**src/rtl/receiver_i2c.sv**
```systemverilog
// I2C target: decodes START/STOP, matches a 7-bit address, captures a 16-bit write word
// and serialises a 16-bit word back on reads. SCL/SDA are sampled on the system clock.
module receiver_i2c #(
    parameter logic [6:0] DEV_ADDR = 7'h5A
) (
    input  logic        clk,
    input  logic        rst,
    input  logic        SCL,
    input  logic        SDA_OUT,
    input  logic        SDA_OE,
    input  logic [15:0] TX_DATA,
    output logic        SDA_IN,
    output logic        SDA_IN_ACK,
    output logic [15:0] RX_DATA,
    output logic        RX_VALID,
    output logic        BUSY
);

    typedef enum logic [2:0] {
        StIdle, StAddr, StAddrAck, StWrByte, StWrAck, StRdByte, StRdAck, StHold
    } state_e;

    state_e      state_q, state_d;
    logic        scl_q, sda_q;
    logic [2:0]  bit_cnt_q, bit_cnt_d;
    logic        byte_cnt_q, byte_cnt_d;
    logic        phase_q, phase_d;
    logic [7:0]  shreg_q, shreg_d;
    logic [7:0]  byte0_q, byte0_d;
    logic        rnw_q, rnw_d;
    logic [15:0] tx_reg_q, tx_reg_d;
    logic        sda_in_q, sda_in_d;
    logic        ack_q, ack_d;
    logic [15:0] rx_data_q, rx_data_d;
    logic        rx_valid_q, rx_valid_d;
    logic        busy_q, busy_d;

    logic       sda_bus;
    logic       scl_rise, scl_fall, start_det, stop_det;
    logic [7:0] shreg_shift;
    logic       last_bit, addr_match;

    assign sda_bus     = SDA_OE ? SDA_OUT : 1'b1;
    assign scl_rise    = SCL & ~scl_q;
    assign scl_fall    = ~SCL & scl_q;
    assign start_det   = SCL & scl_q & sda_q & ~sda_bus;
    assign stop_det    = SCL & scl_q & ~sda_q & sda_bus;
    assign shreg_shift = {shreg_q[6:0], sda_bus};
    assign last_bit    = (bit_cnt_q == 3'd7);
    assign addr_match  = (shreg_shift[7:1] == DEV_ADDR);

    always_ff @(posedge clk or negedge rst) begin
        if (!rst) begin
            state_q <= StIdle;
        end else begin
            state_q <= state_d;
        end
    end

    always_comb begin
        state_d = state_q;
        if (stop_det) begin
            state_d = StIdle;
        end else if (start_det) begin
            state_d = StAddr;
        end else begin
            case (state_q)
                StAddr: begin
                    if (scl_rise && last_bit) state_d = addr_match ? StAddrAck : StHold;
                end
                StAddrAck: begin
                    if (scl_fall && phase_q) state_d = rnw_q ? StRdByte : StWrByte;
                end
                StWrByte: begin
                    if (scl_rise && last_bit) state_d = StWrAck;
                end
                StWrAck: begin
                    if (scl_fall && phase_q) state_d = byte_cnt_q ? StHold : StWrByte;
                end
                StRdByte: begin
                    if (scl_rise && last_bit) state_d = StRdAck;
                end
                StRdAck: begin
                    if (scl_fall && phase_q) state_d = byte_cnt_q ? StHold : StRdByte;
                end
                default: state_d = state_q;
            endcase
        end
    end

    // Datapath and registered outputs; ACK states use phase_q to tell the fall that opens
    // the ninth-bit slot from the fall that closes it.
    always_comb begin
        bit_cnt_d  = bit_cnt_q;
        byte_cnt_d = byte_cnt_q;
        phase_d    = phase_q;
        shreg_d    = shreg_q;
        byte0_d    = byte0_q;
        rnw_d      = rnw_q;
        tx_reg_d   = tx_reg_q;
        sda_in_d   = sda_in_q;
        ack_d      = ack_q;
        rx_data_d  = rx_data_q;
        rx_valid_d = 1'b0;
        busy_d     = (state_d != StIdle);
        if (stop_det || start_det) begin
            bit_cnt_d  = 3'd0;
            byte_cnt_d = 1'b0;
            phase_d    = 1'b0;
            sda_in_d   = 1'b0;
            ack_d      = 1'b0;
        end else begin
            case (state_q)
                StAddr, StWrByte: begin
                    if (scl_rise) begin
                        shreg_d   = shreg_shift;
                        bit_cnt_d = bit_cnt_q + 3'd1;
                        if (state_q == StAddr && last_bit) rnw_d = sda_bus;
                    end
                end
                StAddrAck: begin
                    if (scl_fall) begin
                        if (!phase_q) begin
                            phase_d = 1'b1;
                            ack_d   = 1'b1;
                            if (rnw_q) tx_reg_d = TX_DATA;
                        end else begin
                            phase_d = 1'b0;
                            ack_d   = 1'b0;
                            if (rnw_q) sda_in_d = tx_reg_q[15];
                        end
                    end
                end
                StWrAck: begin
                    if (scl_fall) begin
                        if (!phase_q) begin
                            phase_d = 1'b1;
                            ack_d   = 1'b1;
                            if (byte_cnt_q) begin
                                rx_data_d  = {byte0_q, shreg_q};
                                rx_valid_d = 1'b1;
                            end else begin
                                byte0_d = shreg_q;
                            end
                        end else begin
                            phase_d    = 1'b0;
                            ack_d      = 1'b0;
                            byte_cnt_d = 1'b1;
                        end
                    end
                end
                StRdByte: begin
                    if (scl_rise) bit_cnt_d = bit_cnt_q + 3'd1;
                    if (scl_fall) sda_in_d = tx_reg_q[{~byte_cnt_q, ~bit_cnt_q}];
                end
                StRdAck: begin
                    if (scl_fall) begin
                        if (!phase_q) begin
                            phase_d  = 1'b1;
                            sda_in_d = 1'b0;
                        end else begin
                            phase_d    = 1'b0;
                            byte_cnt_d = 1'b1;
                            sda_in_d   = byte_cnt_q ? 1'b0 : tx_reg_q[7];
                        end
                    end
                end
                StHold: begin
                    sda_in_d = 1'b0;
                    ack_d    = 1'b0;
                end
                default: ;
            endcase
        end
    end

    always_ff @(posedge clk or negedge rst) begin
        if (!rst) begin
            scl_q      <= 1'b0;
            sda_q      <= 1'b0;
            bit_cnt_q  <= 3'd0;
            byte_cnt_q <= 1'b0;
            phase_q    <= 1'b0;
            shreg_q    <= 8'd0;
            byte0_q    <= 8'd0;
            rnw_q      <= 1'b0;
            tx_reg_q   <= 16'd0;
            sda_in_q   <= 1'b0;
            ack_q      <= 1'b0;
            rx_data_q  <= 16'd0;
            rx_valid_q <= 1'b0;
            busy_q     <= 1'b0;
        end else begin
            scl_q      <= SCL;
            sda_q      <= sda_bus;
            bit_cnt_q  <= bit_cnt_d;
            byte_cnt_q <= byte_cnt_d;
            phase_q    <= phase_d;
            shreg_q    <= shreg_d;
            byte0_q    <= byte0_d;
            rnw_q      <= rnw_d;
            tx_reg_q   <= tx_reg_d;
            sda_in_q   <= sda_in_d;
            ack_q      <= ack_d;
            rx_data_q  <= rx_data_d;
            rx_valid_q <= rx_valid_d;
            busy_q     <= busy_d;
        end
    end

    assign SDA_IN     = sda_in_q;
    assign SDA_IN_ACK = ack_q;
    assign RX_DATA    = rx_data_q;
    assign RX_VALID   = rx_valid_q;
    assign BUSY       = busy_q;

endmodule

```
**config.mk**
```make
export PLATFORM = ihp-sg13g2
export DESIGN_NAME = receiver_i2c
export DESIGN_NICKNAME = d
export VERILOG_FILES = /design/src/rtl/receiver_i2c.sv
export SDC_FILE = /design/constraint.sdc
export NUM_CORES = 1
export LEC_CHECK = 0
export BUFFER_PORTS_ARGS = -buffer_cell sg13g2_buf_2
export CAP_MARGIN = 10
export CORE_MARGIN = 24
export CORE_UTILIZATION = 30
export DETAILED_ROUTE_END_ITERATION = 10
export GPL_ROUTABILITY_DRIVEN = 0
export PLACE_DENSITY = 0.5
export SYNTH_ARGS = -nofsm -noshare
export SYNTH_HDL_FRONTEND = slang
export SYNTH_SLANG_ARGS = --single-unit
```
**constraint.sdc**
```tcl
create_clock -name clk -period 3.2 [get_ports clk]
set_input_delay 0.48 -clock clk [delete_from_list [all_inputs] [get_ports clk]]
set_output_delay 0.48 -clock clk [all_outputs]
set_load 0.03 [all_outputs]
```
Word level (Yosys, flattened, before mapping)
Index checks and enable logic that the tools add are counted.
{"block": "word_totals", "ff_bits": 63, "input_bits": 21, "out_inout_bits": 20, "word_cells": 118}
{"block": "classes", "add_sub_neg": 1, "order_cmp": 1, "n_eq_ne": 15, "mux": 43, "bitwise": 15, "reduce_logical": 28}
{"op": "2-to-1 mux 3 bit", "n": 14}
{"op": "2-to-1 mux 1 bit", "n": 24}
{"op": "case mux 3 bit (6 select lines)", "n": 1}
{"op": "== test 3 bit (second input constant)", "n": 5}
{"op": "!= test 3 bit (second input constant)", "n": 5}
{"op": "AND reduction 5 bit", "n": 3}
{"op": "nonzero test 2 bit", "n": 6}
{"op": "AND 1 bit", "n": 7}
{"op": "== test 7 bit (second input constant)", "n": 1}
{"op": "NOT 1 bit", "n": 7}
{"op": "== test 3 x 2 -> 1 bit (second input constant)", "n": 2}
{"op": "AND reduction 2 bit", "n": 3}
{"op": "AND reduction 3 bit", "n": 2}
{"op": "AND reduction 6 bit", "n": 1}
{"op": "nonzero test 3 bit", "n": 2}
{"op": "OR reduction 2 bit", "n": 3}
{"op": "OR reduction 3 bit", "n": 2}
{"op": "less-than comparator 4 x 5 -> 1 bit (second input constant)", "n": 1}
{"op": "nonzero test 5 bit", "n": 1}
{"op": "binary-select mux 1 bit (select 4 bit)", "n": 1}
{"op": "case mux 1 bit (4 select lines)", "n": 1}
{"op": "AND reduction 4 bit", "n": 1}
{"op": "adder 3 x 1 -> 3 bit (second input constant)", "n": 1}
{"op": "== test 3 x 1 -> 1 bit (second input constant)", "n": 1}
{"op": "other kinds (6)", "n": 8}

Longest topological paths before layout
Gate-level depths: netlist of the first run.
{"block": "logic_depth", "depth_word": 8, "mapped_depth": 8, "ltp_nobuf": 6}

Least setup slack after synthesis of the first run
Ideal clock, no wire load.
{"block": "synth_timing", "path_type": "input port to flip-flop", "startpoint": "input SCL", "endpoint": "register tx_reg_q[15]", "setup_ps": 122, "arrival_time_ps": 1304, "required_ps": 3078, "setup_slack_ps": 1774, "cell_stages": 5, "n_path_buf": 2, "cell_sequence": "nand2b_1 buf_4 nor4_2 buf_8 mux2_1"}
{"block": "synth_via", "elab_chain_len": 6, "word_cells_on_any_way": 10, "cone_classes": "8 x bitwise; 2 x reduce/logical"}
{"element": "start: declaration", "line_no": "8", "source": "input logic SCL,"}
{"element": "AND 1 bit", "line_no": "46, 47"}
{"element": "AND 1 bit (on tied branches) (2 in series)", "line_no": "47, 46"}
{"element": "logical OR 1 bit", "line_no": "106", "source": "if (stop_det || start_det) begin"}
{"element": "NOT 1 bit (no source line)"}
{"element": "AND reduction 5 bit (no source line) (*)"}
{"element": "end signal: assignment", "line_no": "202", "source": "tx_reg_q <= tx_reg_d;"}
{"element": "end: declaration", "line_no": "31", "source": "logic [15:0] tx_reg_q, tx_reg_d;"}
Every way passes the cells marked *; elsewhere a longest branch is shown, timed or not.
A chain may end at the register's enable or synchronous reset.

Worst setup path after layout of the first run
{"block": "layout_timing", "startpoint": "register state_q[2]", "endpoint": "register tx_reg_q[0]"}
{"block": "layout_via", "elab_chain_len": 2}
{"element": "start: declaration", "line_no": "23", "source": "state_e state_q, state_d;"}
{"element": "start signal: assignment", "line_no": "54", "source": "state_q <= StIdle;"}
{"element": "start signal: assignment", "line_no": "56", "source": "state_q <= state_d;"}
{"element": "== test 3 x 2 -> 1 bit", "line_no": "113", "source": "case (state_q)"}
{"element": "AND reduction 5 bit (no source line)"}
Every way passes these cells.

==> impl_metrics.yaml, run 1 <==
synth:
  postSynthAreaPerCell_um2: 23.0
  yosys.cell_types.count: 34
  yosysTopAreaCell: "dfrbpq_1"
  syn_inst: 230
  synth_common_cells: "63 x dfrbpq_1, 46 x mux2_1, 12 x nor2_1, 12 x nor3_1, 12 x o21ai_1"
  synth-seq-area-share_pct: 58.3
  ys_warn_count: 1
  yosysTopAreaCellShare_pct: 58.3
  syn-num-nets: 251
  ys_seq_elements: 63
  synth-main-ff-cell: "dfrbpq_1"
  synth_most_common_cell: "dfrbpq_1"
  synthTopCellsByArea: "dfrbpq_1 58%, mux2_1 16%, mux4_1 2.9%"
  syn_area_um2: 5290
sta:
  relSlewSlack_pct: 86.7
  skew_ps: 3.44
  fin_hold_ws_ps: 275
  drv_fanout: 1
  min_period_ps: 1510
  min_period_over_period_pct: 47.2
  rsz0062_at_grt: "no"
  max_freq_ghz: 0.663
  tns_ps: 0
  setup_viol: 0
  hold_viol_final: 0
  slew_violations: 0
  tightest_slew_ps: 332
critical_path:
  arrival_ps: 1720
  worstSetupStartpointType: "flip-flop"
  cp_max_fo: 8
  r2r_slack_ps: 1690
  required_ps: 3410
  worstSetupPathType: "flip-flop to flip-flop"
  worst_setup_path_end_kind: "flip-flop"
floorplanning:
  dieHeight_um: 181
  io_pins: 41
  rows: 34
  core_region_area_um2: 17000
  die_area_um2: 32700
  die_w_um: 181
  start_util_pct: 31.1
  taps: 0
finish:
  antenna_cells: 0
  finish.utilization_pct: 35.4
  areaGrowthSynthToFinish_pct: 13.8
  nNetsFinal: 319
  drive_above_1_share_pct: 22.9
route:
  wl_metal4_um: 46
  vias_per_cell: 6.22
  wl_mm: 8.66
  ant_nets: 0
  wl_metal2_mm: 4.32
  dr_total_vias: 1847
  firstDrtPassIters: 4
  drc: 0
  drt_iter0_drc: 76
  dr_wl_metal3_mm: 4.30
  wl_per_cell_um: 29.2
place:
  io_buffers: 40
  hpwlAfterDp_mm: 6.48
cts:
  clk_pin_slew_worst_paths_ps: 30
  clk_latency_ps: 330
  cts_made_buffers: 17
  cts_resized: 0
  hold_buffers: 0
  h-tree-depth: 4
  clock_path_buffers: 2
  tritoncts: "done"
  clock-sinks: 63
  cts_setup_buffers: 0
  root_buffer: "buf_4"
run:
  maxCapViolations: 0
run_status:
  outcome: "finished with violations"
  violations: "max-fanout violations"
power:
  power.leakage_nw: 722
  vdd_drop_max_uv: 2530
  p_sw_mw: 0.348
  swShare_pct: 17.4
  intPower_mw: 1.65
  combinationalPowerShare_pct: 7.8
  power_per_cell_area_nw_per_um2: 332
  clkPwrFrac_pct: 29.8
  power.total_mw: 2.00
  power_frac_seq_pct: 62.4
grt:
  grt_overflow: 0
  grtUsagemetal2_pct: 8.50
  top_usage_layer: "Metal2"
  first_global_vias: 2009
  grt_max_degree: 17
  gr-usage-metal4_pct: 0
  grt_pass1_wl_mm: 13.5
  grtUsageTotal_pct: 3.75
  grt_antenna_before_repair: 0
  grt_use_metal3_pct: 6.66
hold_path:
  hold_class: "input pin to flip-flop"
## cell families after synthesis
family / count (synthesis) / share of synthesized area (%)
compound gates: 16 / 2.78
xor+xnor: 5 / 1.37
buf+inv: 20 / 4.59
flops: 63 / 58.3
mux: 55 / 20.5
simple gates: 71 / 12.4
## cell usage in the layout, fill, tap and decap left out, drive strengths merged
cell type | synthesis | final
a21oi | 3 | 3
a22oi | 1 | 1
and2 | 1 | 1
and3 | 1 | 1
and4 | 1 | 1
buf | 11 | 77
dfrbpq | 63 | 63
inv | 9 | 10
mux2 | 51 | 51
mux4 | 4 | 4
nand2 | 11 | 11
nand2b | 8 | 8
nand3 | 10 | 10
nand3b | 1 | 1
nand4 | 4 | 4
nor2 | 13 | 13
nor2b | 4 | 4
nor3 | 13 | 13
nor4 | 3 | 3
o21ai | 12 | 12
or4 | 1 | 1
xnor2 | 2 | 2
xor2 | 3 | 3
## per-layer routing
metal	vias up	share of wire, %
Metal5	-	0
Metal4	0	0.53
Metal3	14	50
Metal1	1004	-
Metal2	829	50
## worst max-delay path: stages, from the launching register on
cell	delay (ps)
dfrbpq_1	270
nor2_2	120
nand2_2	80
nor4_2	230
buf_1	220
buf_1	240
mux2_2	220
## power by group through the flow
stage	sequential, mW	clock [mW]	combinational, mW
floorplan	1.23	0	0.135
global route	1.26	0.649	0.170
CTS	1.25	0.613	0.156
detailed placement	1.26	0	0.155
finish	1.25	0.597	0.156
global placement	1.26	0	0.155
## final cells by class
| type | instances | area, um^2 |
|---|---|---|
| fill | 1072 | 11000 |
| sequential | 63 | 3090 |
| multi-input combinational | 147 | 1960 |
| timing repair buffer | 60 | 508 |
| clock buffer | 17 | 392 |
| inverter | 9 | 67.1 |
| clock inverter | 1 | 5.44 |
## registers in the layout, indices dropped and copies added (netlist names)
name	count
SDA_IN_ACK	1
phase_q	1
tx_reg_q	16
RX_DATA	16
byte0_q	8
bit_cnt_q	3
RX_VALID	1
BUSY	1
byte_cnt_q	1
rnw_q	1
sda_q	1
state_q	3
SDA_IN	1
shreg_q	8
scl_q	1
## metrics by stage
stage	instances	worst slack (ps)	instance area (um^2)
after detailed placement	279	1420	5620
final	297	1690	6020
after global routing	297	1560	6020
after floorplan	230	1770	5290
after CTS	297	1650	6020
after global placement	279	1450	5620
## worst paths after layout
kind / start / to / depth (start not counted)
max in group asynchronous: rst / RX_DATA[2] / 3
worst min register to register: SDA_IN / SDA_IN / 2
min in group asynchronous: rst / SDA_IN_ACK / 1
worst max-delay path: state_q[2] / tx_reg_q[0] / 6
worst max register to register: state_q[2] / tx_reg_q[0] / 6
worst min-delay path: SCL / scl_q / 1
(Power assumes the default switching activity.)
==> inputs of run 2 (changes only) <==
--- a/config.mk
+++ b/config.mk
@@ -5,6 +5,7 @@
 export SDC_FILE = /design/constraint.sdc
 export NUM_CORES = 1
 export LEC_CHECK = 0
+export ABC_AREA = 1
 export BUFFER_PORTS_ARGS = -buffer_cell sg13g2_buf_2
 export CAP_MARGIN = 10
 export CORE_MARGIN = 24
==> constraint.sdc (replaced) <==
create_clock -name clk -period 1.44 [get_ports clk]
set_input_delay 0.216 -clock clk [delete_from_list [all_inputs] [get_ports clk]]
set_output_delay 0.216 -clock clk [all_outputs]
set_load 0.03 [all_outputs]
==> run 2 against run 1 <==
Net effect:
- the flow still finishes with violations (max-fanout violations)
- clock-buffer cell count did not move
- final cell count rose by 31%
- final area increased by 2.5%
- register-to-register slack got worse by 1500 ps
- setup slack got worse by 1600 ps
- synthesized cell count grew 37%
- synthesized area increased by 0.17%
- non-clock buffer count grew 4
- clock power is 120% higher
- first-iteration DRC count grew 14%
- largest cell class unchanged
==> impl_metrics.yaml, run 2 <==
run_status:
  outcome: "finished with violations"
  violations: "max-fanout violations"
sta:
  min_period_ps: 1320
  slew_violations: 0
  min_period_over_period_pct: 91.4
  setup_viol: 0
  tns_ps: 0
  setup_slack_ps: 123
  tightest_slew_ps: 281
  max_freq_ghz: 0.759
  hold_viol_final: 0
  drv_fanout: 1
  skew_ps: 11.7
  fin_hold_ws_ps: 57.5
  relSlewSlack_pct: 88.8
  rsz0062_at_grt: "no"
place:
  hpwlAfterDp_mm: 7.36
  io_buffers: 40
  place_area_um2: 5760
  place_ws_ps: 161
synth:
  yosysTopAreaCellShare_pct: 58.2
  syn_area_um2: 5300
  yosys.cell_types.count: 29
  syn_inst: 315
  synth-main-ff-cell: "dfrbpq_1"
  yosysTopAreaCell: "dfrbpq_1"
  ys_warn_count: 1
  synth_common_cells: "63 x dfrbpq_1, 58 x nand2_1, 38 x inv_1, 34 x o21ai_1, 26 x nor2_1"
  syn-num-nets: 336
  synthTopCellsByArea: "dfrbpq_1 58%, nand2_1 7.9%, o21ai_1 5.8%"
  postSynthAreaPerCell_um2: 16.8
  synth_most_common_cell: "dfrbpq_1"
  ys_seq_elements: 63
  synth-seq-area-share_pct: 58.2
route:
  dr_total_vias: 2243
  firstDrtPassIters: 4
  ant_nets: 0
  wl_per_cell_um: 24.5
  drt_iter0_drc: 87
  wl_mm: 9.53
  vias_per_cell: 5.77
  drc: 0
power:
  power_per_cell_area_nw_per_um2: 936
  vdd_drop_max_uv: 8290
  p_sw_mw: 1.36
  power_frac_seq_pct: 58.4
  combinationalPowerShare_pct: 18.8
  clkPwrFrac_pct: 22.8
  swShare_pct: 23.5
  intPower_mw: 4.42
  power.leakage_nw: 707
floorplanning:
  die_area_um2: 32700
  start_util_pct: 31.1
  dieHeight_um: 181
  taps: 0
  io_pins: 41
  rows: 34
  die_w_um: 181
  core_region_area_um2: 17000
finish:
  fill_cells: 1104
  stdcell_area_um2: 6170
  areaGrowthSynthToFinish_pct: 16.5
  nNetsFinal: 411
  final_cell_mix: "63 x dfrbpq_1, 58 x nand2_1, 44 x buf_2, 39 x inv_1, 34 x o21ai_1"
  antenna_cells: 0
  final_common_cell: "dfrbpq_1"
  drive_above_1_share_pct: 20.8
cts:
  clk_pin_slew_worst_paths_ps: 30
  h-tree-depth: 4
  tritoncts: "done"
  clock_path_buffers: 2
  root_buffer: "buf_4"
  cts_setup_buffers: 0
  cts_made_buffers: 17
  clock-sinks: 63
  clk_latency_ps: 340
critical_path:
  worst_setup_path_end_kind: "flip-flop"
  cp_cell_sequence: "dlygate4sd3_1 -> buf_2 -> inv_4 -> nor2_2 -> nand4_1 -> nor3_2 -> nand2_2 -> nand2_2 -> nand2_2 -> nand2_2 -> nand2_2 -> nand2_1"
  max_stage_delay_ps: 340
  arrival_ps: 1530
  r2r_slack_ps: 240
  cp_common_cell: "nand2_2"
  cp_max_fo: 5
  slowest_stage: "dlygate4sd3_1"
  worstSetupStartpointType: "input pin"
  worstSetupPathType: "input pin to flip-flop"
  required_ps: 1650
  cpLargestDelayFamily: "simple AND/OR/NAND/NOR gates"
  path_buf_inv: 3
grt:
  grt_pass1_wl_mm: 15.6
  grtUsageTotal_pct: 4.22
  grt_max_degree: 17
  first_global_vias: 2411
  grt_antenna_before_repair: 0
  grt_overflow: 0
hold_path:
  hold_class: "input pin to flip-flop"
run:
  maxCapViolations: 0
==> run 2: cell families (layout without fill, tap and decap cells) <==
family                 Yosys count  after routing  share of synthesized area (%)
muxes                           13             13                           4.45
AOI/OAI and AO/OA               56             56                           9.82
and+or+nand+nor                134            134                           21.6
DFF                             63             63                           58.2
buffers and inverters           49            123                           5.92
==> run 2: worst paths after layout <==
kind | startpoint | to | depth (start not counted)
min in group asynchronous | rst | tx_reg_q[9] | 1
worst min-delay path | TX_DATA[0] | tx_reg_q[0] | 3
max in group asynchronous | rst | sda_q | 3
worst min register to register | shreg_q[6] | shreg_q[7] | 2
worst max register to register | state_q[0] | tx_reg_q[9] | 9
worst max-delay path | SCL | BUSY | 12
==> run 2: through the flow <==
stage / util, % / total power, mW / cells
detailed placement: 33.8 / 4.50 / 370
global placement: 33.8 / 4.50 / 370
global route: 36.3 / 6.11 / 389
CTS: 36.2 / 5.84 / 388
floorplan: - / 4.12 / 315
finish: 36.3 / 5.78 / 389
==> run 2: layout make-up <==
class | count | area, um^2 | share of cell area (%)
Clock buffer | 17 | 392 | 6.35
Clock inverter | 1 | 5.44 | 0.0882
Inverter | 41 | 236 | 3.82
Multi-Input combinational cell | 203 | 1900 | 30.8
Sequential cell | 63 | 3090 | 50.0
Timing Repair Buffer | 64 | 553 | 8.96
==> run 2: power groups by stage <==
stage / combinational, mW / clock, mW / sequential, mW
2_1_floorplan: 0.674 / 0 / 3.44
3_3_place_gp: 1.10 / 0 / 3.40
3_5_place_dp: 1.09 / 0 / 3.40
4_1_cts: 1.11 / 1.36 / 3.38
5_1_grt: 1.24 / 1.44 / 3.43
6_report: 1.09 / 1.32 / 3.38
==> run 2: tightest hold or removal path, stage by stage <==
cell     delay [ps]
buf_2            50
nor2_1           30
a21oi_1          30
==> run 2: repair_timing <==
item / in CTS / in global routing
hold endpoints to repair: 0 / 1
hold buffers: 0 / 1
gates resized for setup: 0 / 0
==> run 2: per-layer routing <==
| metal | routed length (um) | vias up | track usage [%] | part of all wire (%) |
|---|---|---|---|---|
| Metal1 | - | 1228 | - | - |
| Metal2 | 5140 | 998 | 10.4 | 54 |
| Metal3 | 4330 | 17 | 6.87 | 45 |
| Metal4 | 66 | 0 | 0 | 0.69 |
| Metal5 | 0 | - | 0 | 0 |
==> inputs of run 3 (changes only) <==
--- a/config.mk
+++ b/config.mk
@@ -13,6 +13,7 @@
 export DETAILED_ROUTE_END_ITERATION = 10
 export GPL_ROUTABILITY_DRIVEN = 0
 export PLACE_DENSITY = 0.5
+export RECOVER_POWER = 100
 export SYNTH_ARGS = -nofsm -noshare
 export SYNTH_HDL_FRONTEND = slang
 export SYNTH_SLANG_ARGS = --single-unit
==> run 3 against run 2 <==
Net effect:
- the flow still finishes with violations (max-fanout violations)
- power is 0.52% lower
- sequential cell count stayed put
- final area is 1.2% lower
- clock skew is 2.3 ps lower
- via count is 0.62% lower
- clock-buffer cell count stayed put
- final cell count stayed put
- critical path depth is 5 lower
- routed wire length is 0.20% lower
- setup slack better by 1.9 ps
==> impl_metrics.yaml, run 3 (synthesis results as in run 2) <==
run_status:
  outcome: "finished with violations"
  violations: "max-fanout violations"
grt:
  grt_overflow: 0
  grt_max_degree: 17
  first_global_vias: 2411
  grt_pass1_wl_mm: 15.6
  grt_antenna_before_repair: 0
  grtUsageTotal_pct: 4.22
route:
  wl_per_cell_um: 24.5
  firstDrtPassIters: 4
  vias_per_cell: 5.73
  wl_mm: 9.51
  dr_total_vias: 2229
  ant_nets: 0
  drt_iter0_drc: 95
  drc: 0
hold_path:
  hold_path_depth: 3
  hold_class: "input pin to flip-flop"
  worstHoldStart: "TX_DATA[0]"
  hold_end: "tx_reg_q[0]"
finish:
  final_common_cell: "dfrbpq_1"
  finish.utilization_pct: 35.8
  final_cell_mix: "63 x dfrbpq_1, 58 x nand2_1, 44 x buf_1, 39 x inv_1, 34 x o21ai_1"
  ff_latch_area_um2: 3090
  drive_above_1_share_pct: 13.4
  multi_input_area_um2: 1870
  antenna_cells: 0
  nNetsFinal: 411
  fin_cells: 389
  areaGrowthSynthToFinish_pct: 15.1
  fill_cells: 1112
sta:
  drv_fanout: 1
  hold_viol_final: 0
  skew_ps: 9.42
  rsz0062_at_grt: "no"
  max_freq_ghz: 0.760
  tns_ps: 0
  slew_violations: 0
  min_period_over_period_pct: 91.3
  setup_viol: 0
  relSlewSlack_pct: 85.5
  min_period_ps: 1310
  tightest_slew_ps: 362
floorplanning:
  io_pins: 41
  core_region_area_um2: 17000
  dieHeight_um: 181
  die_area_um2: 32700
  start_util_pct: 31.1
  die_w_um: 181
  rows: 34
  taps: 0
place:
  post-place-cells: 370
  hpwlAfterDp_mm: 7.36
  io_buffers: 40
cts:
  clk_latency_ps: 330
  cts_resized: 0
  h-tree-depth: 4
  root_buffer: "buf_4"
  clk_pin_slew_worst_paths_ps: 30
  tritoncts: "done"
  clock-sinks: 63
  cts_made_buffers: 17
  clock_path_buffers: 2
run:
  maxCapViolations: 0
critical_path:
  r2r_slack_ps: 210
  worst_setup_path_end_kind: "flip-flop"
  max_stage_delay_ps: 360
  reg2reg_from: "scl_q"
  slowest_stage: "dlygate4sd3_1"
  worstSetupPathType: "input pin to flip-flop"
  worstSetupStartpointType: "input pin"
  required_ps: 1650
  critPathLaunch: "SCL"
  arrival_ps: 1530
  crit-reg2reg-capture: "RX_DATA[13]"
  cp_cell_sequence: "dlygate4sd3_1 -> buf_2 -> nor3_2 -> nor2b_1 -> nand2_2 -> buf_1 -> mux2_1"
  cp_max_fo: 8
  r2r_cells: 6
power:
  vdd_drop_max_uv: 8290
  power_per_cell_area_nw_per_um2: 942
  power.leakage_nw: 709
[run 3: how the worst max path moves through the flow]
stage | endpoint | slack (ps) | depth (start not counted)
floorplan | BUSY | 420 | 10
global placement | BUSY | 90 | 11
detailed placement | BUSY | 160 | 11
CTS | tx_reg_q[9] | 230 | 9
global route | BUSY | 10 | 12
finish | RX_DATA[13] | 130 | 7
[run 3: worst max-delay path: cells and delay by family]
kind / cells / cell delay (ps)
multiplexers: 1 / 150
AND/OR/NAND/NOR: 3 / 530
buffers and inverters: 3 / 640
[run 3: per-stage QoR]
step	area [um^2]	total power [mW]	worst slack, ps	hold WS (ps)
2_1_floorplan	5300	4.12	420	248
3_3_place_gp	5760	4.50	89.8	276
3_5_place_dp	5760	4.50	161	278
4_1_cts	6160	5.84	229	8.40
5_1_grt	6100	6.08	10.2	10.5
6_report	6100	5.75	125	60.0
[run 3: area by class of cell]
type | instances | share of cell area, %
Multi-Input combinational cell | 203 | 30.7
Timing Repair Buffer | 64 | 8.33
Inverter | 41 | 3.87
Clock buffer | 17 | 6.42
Clock inverter | 1 | 0.0892
Sequential cell | 63 | 50.6
[run 3: power by group]
group | internal (mW) | switching (mW) | total (mW)
clock network | 0.837 | 0.484 | 1.32
registers | 3.15 | 0.219 | 3.37
logic | 0.401 | 0.655 | 1.06
total | 4.39 | 1.36 | 5.75
[run 3: timing repair]
action | in CTS | in global routing
setup buffers | 0 | 0
hold buffers | 0 | 1
endpoints found under the hold margin | 0 | 1
[run 3: per-layer routing]
layer / routed length, um / track usage (%)
Metal5: 0 / 0
Metal4: 49 / 0
Metal3: 4320 / 6.87
Metal2: 5140 / 10.4
